==> config.mk <==
export PLATFORM = ihp-sg13g2
export DESIGN_NAME = alu_res_station_mcdb
export DESIGN_NICKNAME = d
export VERILOG_FILES = /design/src/rtl/alu_res_station_mcdb.sv
export SDC_FILE = /design/constraint.sdc
export NUM_CORES = 2
export LEC_CHECK = 0
export BUFFER_PORTS_ARGS = -buffer_cell sg13g2_buf_2
export CAP_MARGIN = 20
export CORE_MARGIN = 35
export CORE_UTILIZATION = 62
export DETAILED_ROUTE_END_ITERATION = 16
export PLACE_DENSITY = 0.8
export REMOVE_ABC_BUFFERS = 1
export SLEW_MARGIN = 40
export SYNTH_ARGS = -nofsm -noshare
export SYNTH_HDL_FRONTEND = slang
export SYNTH_SLANG_ARGS = --single-unit
export TNS_END_PERCENT = 20
==> constraint.sdc <==
create_clock -name clk -period 2.5 [get_ports clk]
set_clock_uncertainty 0.2 [all_clocks]
set_input_delay 0.375 -clock clk [delete_from_list [all_inputs] [get_ports clk]]
set_output_delay 0.375 -clock clk [all_outputs]
set_load 0.01 [all_outputs]
==> src/rtl/alu_res_station_mcdb.sv <==
// ALU reservation station: CDB wakeup and snoop on dispatch, oldest-first issue via an age matrix.
// Define RS_CDB_BYPASS_EN to let CDB results make an entry issue in the same cycle they are broadcast.
module alu_res_station_mcdb #(
  parameter int DATA_W  = 32,
  parameter int TAG_W   = 4,
  parameter int CTL_W   = 5,
  parameter int DEPTH   = 8,
  parameter int NUM_CDB = 2
) (
  input  logic                         clk,
  input  logic                         rst,
  input  logic                         flush,
  input  logic                         disp_valid,
  output logic                         disp_ready,
  input  logic [CTL_W-1:0]             disp_ctl,
  input  logic [TAG_W-1:0]             disp_tag,
  input  logic                         disp_s1_rdy,
  input  logic                         disp_s2_rdy,
  input  logic [DATA_W-1:0]            disp_s1_val,
  input  logic [DATA_W-1:0]            disp_s2_val,
  input  logic [TAG_W-1:0]             disp_s1_tag,
  input  logic [TAG_W-1:0]             disp_s2_tag,
  input  logic [NUM_CDB-1:0]           cdb_valid,
  input  logic [NUM_CDB*TAG_W-1:0]     cdb_tag,
  input  logic [NUM_CDB*DATA_W-1:0]    cdb_data,
  output logic                         iss_valid,
  input  logic                         iss_ready,
  output logic [CTL_W-1:0]             iss_ctl,
  output logic [TAG_W-1:0]             iss_tag,
  output logic [DATA_W-1:0]            iss_op1,
  output logic [DATA_W-1:0]            iss_op2,
  output logic [$clog2(DEPTH+1)-1:0]   count
);

  localparam int CNT_W = $clog2(DEPTH+1);
  localparam logic [CNT_W-1:0] FULL = CNT_W'(DEPTH);

  logic [DEPTH-1:0]  ent_valid, s1_rdy, s2_rdy;
  logic [CTL_W-1:0]  ent_ctl [DEPTH];
  logic [TAG_W-1:0]  ent_tag [DEPTH];
  logic [TAG_W-1:0]  s1_tag  [DEPTH];
  logic [TAG_W-1:0]  s2_tag  [DEPTH];
  logic [DATA_W-1:0] s1_val  [DEPTH];
  logic [DATA_W-1:0] s2_val  [DEPTH];
  // older[i][j] set means entry i was dispatched before entry j
  logic [DEPTH-1:0]  older   [DEPTH];

  logic [DEPTH-1:0]  s1_hit, s2_hit, elig, iss_oh, free_oh;
  logic [DATA_W-1:0] s1_cdb [DEPTH];
  logic [DATA_W-1:0] s2_cdb [DEPTH];
  logic [DATA_W-1:0] op1_now [DEPTH];
  logic [DATA_W-1:0] op2_now [DEPTH];
  logic              d1_hit, d2_hit, free_found, blocked, accept, iss_fire;
  logic [DATA_W-1:0] d1_cdb, d2_cdb;

  // Returns {hit, data}; the lowest-numbered matching port wins.
  function automatic logic [DATA_W:0] cdb_lookup(
    input logic [TAG_W-1:0]          t,
    input logic [NUM_CDB-1:0]        v,
    input logic [NUM_CDB*TAG_W-1:0]  tags,
    input logic [NUM_CDB*DATA_W-1:0] data
  );
    logic [DATA_W:0] r;
    r = '0;
    for (int p = NUM_CDB-1; p >= 0; p--)
      if (v[p] && tags[p*TAG_W +: TAG_W] == t) r = {1'b1, data[p*DATA_W +: DATA_W]};
    return r;
  endfunction

  always_comb begin
    s1_hit = '0;
    s2_hit = '0;
    s1_cdb = '{default: '0};
    s2_cdb = '{default: '0};
    for (int i = 0; i < DEPTH; i++) begin
      {s1_hit[i], s1_cdb[i]} = cdb_lookup(s1_tag[i], cdb_valid, cdb_tag, cdb_data);
      {s2_hit[i], s2_cdb[i]} = cdb_lookup(s2_tag[i], cdb_valid, cdb_tag, cdb_data);
    end
    {d1_hit, d1_cdb} = cdb_lookup(disp_s1_tag, cdb_valid, cdb_tag, cdb_data);
    {d2_hit, d2_cdb} = cdb_lookup(disp_s2_tag, cdb_valid, cdb_tag, cdb_data);
  end

  always_comb begin
    elig    = '0;
    op1_now = '{default: '0};
    op2_now = '{default: '0};
    for (int i = 0; i < DEPTH; i++) begin
`ifdef RS_CDB_BYPASS_EN
      op1_now[i] = s1_rdy[i] ? s1_val[i] : s1_cdb[i];
      op2_now[i] = s2_rdy[i] ? s2_val[i] : s2_cdb[i];
      elig[i]    = ent_valid[i] && (s1_rdy[i] || s1_hit[i]) && (s2_rdy[i] || s2_hit[i]);
`else
      op1_now[i] = s1_val[i];
      op2_now[i] = s2_val[i];
      elig[i]    = ent_valid[i] && s1_rdy[i] && s2_rdy[i];
`endif
    end
  end

  always_comb begin
    iss_oh    = '0;
    blocked   = 1'b0;
    iss_valid = 1'b0;
    iss_ctl   = '0;
    iss_tag   = '0;
    iss_op1   = '0;
    iss_op2   = '0;
    for (int i = 0; i < DEPTH; i++) begin
      blocked = 1'b0;
      for (int j = 0; j < DEPTH; j++)
        if (elig[j] && older[j][i]) blocked = 1'b1;
      iss_oh[i] = elig[i] && !blocked;
      if (iss_oh[i]) begin
        iss_valid = 1'b1;
        iss_ctl   = ent_ctl[i];
        iss_tag   = ent_tag[i];
        iss_op1   = op1_now[i];
        iss_op2   = op2_now[i];
      end
    end
  end

  always_comb begin
    free_oh    = '0;
    free_found = 1'b0;
    for (int i = 0; i < DEPTH; i++)
      if (!ent_valid[i] && !free_found) begin
        free_oh[i] = 1'b1;
        free_found = 1'b1;
      end
  end

  assign disp_ready = (count != FULL);
  assign accept     = disp_valid && disp_ready;
  assign iss_fire   = iss_valid && iss_ready;

  always_ff @(posedge clk) begin
    if (rst || flush) begin
      ent_valid <= '0;
      count     <= '0;
      for (int i = 0; i < DEPTH; i++) older[i] <= '0;
    end else begin
      for (int i = 0; i < DEPTH; i++) begin
        if (ent_valid[i] && !s1_rdy[i] && s1_hit[i]) begin
          s1_rdy[i] <= 1'b1;
          s1_val[i] <= s1_cdb[i];
        end
        if (ent_valid[i] && !s2_rdy[i] && s2_hit[i]) begin
          s2_rdy[i] <= 1'b1;
          s2_val[i] <= s2_cdb[i];
        end
        if (iss_fire && iss_oh[i]) ent_valid[i] <= 1'b0;
        if (accept && free_oh[i]) begin
          ent_valid[i] <= 1'b1;
          ent_ctl[i]   <= disp_ctl;
          ent_tag[i]   <= disp_tag;
          s1_tag[i]    <= disp_s1_tag;
          s2_tag[i]    <= disp_s2_tag;
          s1_rdy[i]    <= disp_s1_rdy || d1_hit;
          s2_rdy[i]    <= disp_s2_rdy || d2_hit;
          s1_val[i]    <= disp_s1_rdy ? disp_s1_val : d1_cdb;
          s2_val[i]    <= disp_s2_rdy ? disp_s2_val : d2_cdb;
        end
        for (int j = 0; j < DEPTH; j++) begin
          if (accept && free_oh[i])      older[i][j] <= 1'b0;
          else if (accept && free_oh[j]) older[i][j] <= 1'b1;
        end
      end
      count <= count + CNT_W'(accept) - CNT_W'(iss_fire);
    end
  end

endmodule

==> metrics.txt <==
routing usage on Metal3=a little under 30%; global placement routability congestion=0.612; max-slew violations=0; Final Hold Viols=0; warnings from Yosys=1; Placed Area=about 0.095 sq mm; worst-path maximum fanout=8; overall via count from detail_route=roughly 52000; period utilization=107%; Worst Path Buf+Inv=5; CTS root buf=buf_16; synthesized cell area=around 0.085 sq mm; Crit Path Class=reg2out; chip width=around 440 microns; Post-Syn Area per Cell=approximately 15 sq um; cell family with most CP delay=simple AND/OR/NAND/NOR gates; Setup Viol. Count Final=73; RSZ-0062 raised after global routing=yes; die area=0.193 sq mm; GRT Metal4 Usage=3.92%; GRT busiest layer=Metal2; clk buf depth=3; Core Region=0.136 sq mm; post-route ant nets=0; synthesized flop and latch total=between 700 and 800; total power=a little under 30 mW; outcome=complete, but fails checks; # IOs=241; synthesized instance count=about 5700; max-fanout violation count=2; initial antenna violation count=1; Sw Ratio=roughly 18%; cells along the critical path=buf_2, and3_1, and4_1, and2_2, or2_1, buf_8, buf_16, buf_2, a221oi_1, a221oi_1, buf_2; Detailed Routing Iterations Pass 1=8; first-pass GRT wire length=400 mm; synth unique cells=33; Tightest Hold Check Type=in2reg; Skew-Pair Late Insertion Delay=between 0.3 and 0.4 ns; Seq pwr share=~57%; Rel. slew slack=a little under three quarters; Critical Path AT=2.11 ns; Int Power=between 20 and 25 mW; TritonCTS Buffers=109; fmax=about 370 MHz; switching power=5.40 mW; initial core utilization=a little over three fifths; Area growth syn-to-layout=22.9%; Nets=7265; grt Metal2 use=40.0%; row count=between 90 and 100; fin crit period=2.68 ns; Reg clk slew, reported paths=approximately 0.03 ns; PD cells=between 200 and 300 mW/mm^2; Final WS setup=-0.181 ns; failing checks=fanout limit, setup timing; Crit. End Element=output port; CP Launch Type=flop; H-tree depth=4; Worst-Margin Slew=approximately 0.71 ns; Final Cell Area=0.104 sq mm; share of layout cells above drive strength 1=~14%; most used cell, CP=buf_2; largest net degree at the start of global routing=17; clock tree from TritonCTS=done; Tapcells=0; DRC violation total after the first TritonRoute iteration=6595; Fin Hold WS=0.0751 ns; GRT Total Usage=18.1%; static leakage=2800 nW; Clock power frac=a little over a third; Via density=around 7.4; maximum VDD drop=roughly 15000 uV; DP HPWL=roughly 220 mm; gr ovfl total=0; drt total wl=between 200 and 300 mm; Die Ht=440 microns; Max Cap Viol=0; vias in the first global route=48100; combinational power share=under 10%; Buffers on Ports=240; CP required=roughly 1.9 ns; Seq/Total Area, Yosys=42.3%; slowest stage delay, CP=between 0.2 and 0.25 ns; DRC Markers=0; # clock sinks=approximately 730; WL per Instance=about 41 microns; slowest stage cell, crit path=a221oi_1
[power groups by stage]
stage | Combinational, mW | Sequential, mW | Clock, mW
4_1_cts | 2.04 | 16.7 | 10.1
2_1_floorplan | 1.06 | 16.8 | 0
3_5_place_dp | 1.98 | 16.8 | 0
6_report | 2.21 | 16.8 | 10.3
5_1_grt | 2.32 | 16.8 | 10.6
3_3_place_gp | 1.93 | 16.8 | 0
[Yosys cell counts, drive strengths merged]
cell	number	area [sq um]
o21ai	745	6760
nor3	200	1810
a21oi	251	2280
nor4	4	54.4
a22oi	493	5350
a21o	353	4480
nand3	223	2020
nand2b	177	1610
nand3b	5	63.5
tiehi	1	7.26
buf	808	7220
and4	19	276
inv	121	659
xor2	100	1450
and3	16	203
mux2	263	4770
xnor2	43	624
nor2b	26	236
nor2	367	2670
nand2	468	3400
dfrbpq	732	35900
a221oi	92	1340
and2	87	789
or3	1	12.7
or2	11	99.8
nand4	64	697
[stage by stage]
stage | worst slack, ns | TNS (ns) | instances | utilization, %
floorplan | -4.40 | -1161.64 | 5593 | -
CTS | -0.130 | -2.99 | 7063 | 75.8
global route | -0.298 | -17.20 | 7106 | 76.8
finish | -0.181 | -6.65 | 7113 | 76.8
detailed placement | -0.514 | -24.12 | 6886 | 69.9
global placement | -0.169 | -6.92 | 6884 | 69.9
[path summary, 6_finish.rpt]
kind | startpoint | endpoint | slack, ns | cells after the start
max reg2reg | count[3]$_SDFF_PP0_ | s1_rdy[4]$_SDFFCE_PN1P_ | -0.05 | 11
min | cdb_data[49] | s1_val[0][113]$_DFFE_PP_ | 0.08 | 3
min reg2reg | s2_val[1][109]$_DFFE_PP_ | s2_val[1][109]$_DFFE_PP_ | 0.08 | 2
max | s1_rdy[6]$_SDFFCE_PN1P_ | iss_op1[16] | -0.18 | 11
[state kept, by name, indices dropped and copies added (netlist names)]
name	flops
count	4
ent_ctl	40
ent_tag	32
ent_valid	8
older	56
s1_rdy	8
s1_tag	32
s1_val	256
s2_rdy	8
s2_tag	32
s2_val	256
[cell families (layout without fill, tap and decap cells)]
kind of cell | count (synthesis) | after routing | synth area share (%)
other cells | 1 | 739 | 0.00856
simple gates | 1668 | 1668 | 16.5
compound gates | 1934 | 1934 | 23.8
flops | 732 | 732 | 42.3
xor+xnor | 143 | 143 | 2.45
mux | 263 | 263 | 5.63
buf+inv | 929 | 1634 | 9.30
[what timing repair did]
action	4_1_cts	5_1_grt
gates resized for setup	351	136
setup buffers	56	43
hold buffers	7	2
pin swaps	133	106
setup endpoints to repair	111	94
endpoints found under the hold margin	22	2
[routing by layer]
metal	share of wire (%)	wire length, microns	up-vias
Metal1	-	-	22600
Metal2	40	115000	23900
Metal3	43	124000	5290
Metal4	16	45100	463
Metal5	2.2	6250	-
[cell usage in the layout (no fill, tap or decap), types with 146 or more instances in the layout]
cell type / netlist / layout
a21oi_1: 250 / 146
mux2_1: 263 / 263
nor2_1: 365 / 364
nor3_1: 200 / 199
buf_16: 1 / 147
tiehi: 1 / 732
o21ai_1: 745 / 745
a22oi_1: 493 / 493
buf_2: 326 / 471
nand3_1: 223 / 223
nand2b_1: 177 / 176
dfrbpq_1: 732 / 708
nand2_1: 468 / 465
buf_1: 399 / 643
a21o_1: 353 / 353
[worst min-delay path: cells and delay by family]
| family | cells | cell delay, ns |
|---|---|---|
| AOI/OAI and AO/OA | 2 | 0.13 |
| buffers and inverters | 1 | 0.09 |
[final cells by class]
| cell class | count | area, sq um |
|---|---|---|
| fillers | 5461 | 31400 |
| inverters | 121 | 659 |
| multi-input cells | 4008 | 41600 |
| repair buffers | 1399 | 15400 |
| flip-flops and latches | 732 | 35900 |
| clock buffers | 113 | 5130 |
| clock inverters | 1 | 10.9 |
| tie cells | 732 | 5310 |
| diodes | 7 | 38.1 |
No activity file was read; power rests on OpenSTA's default activity.
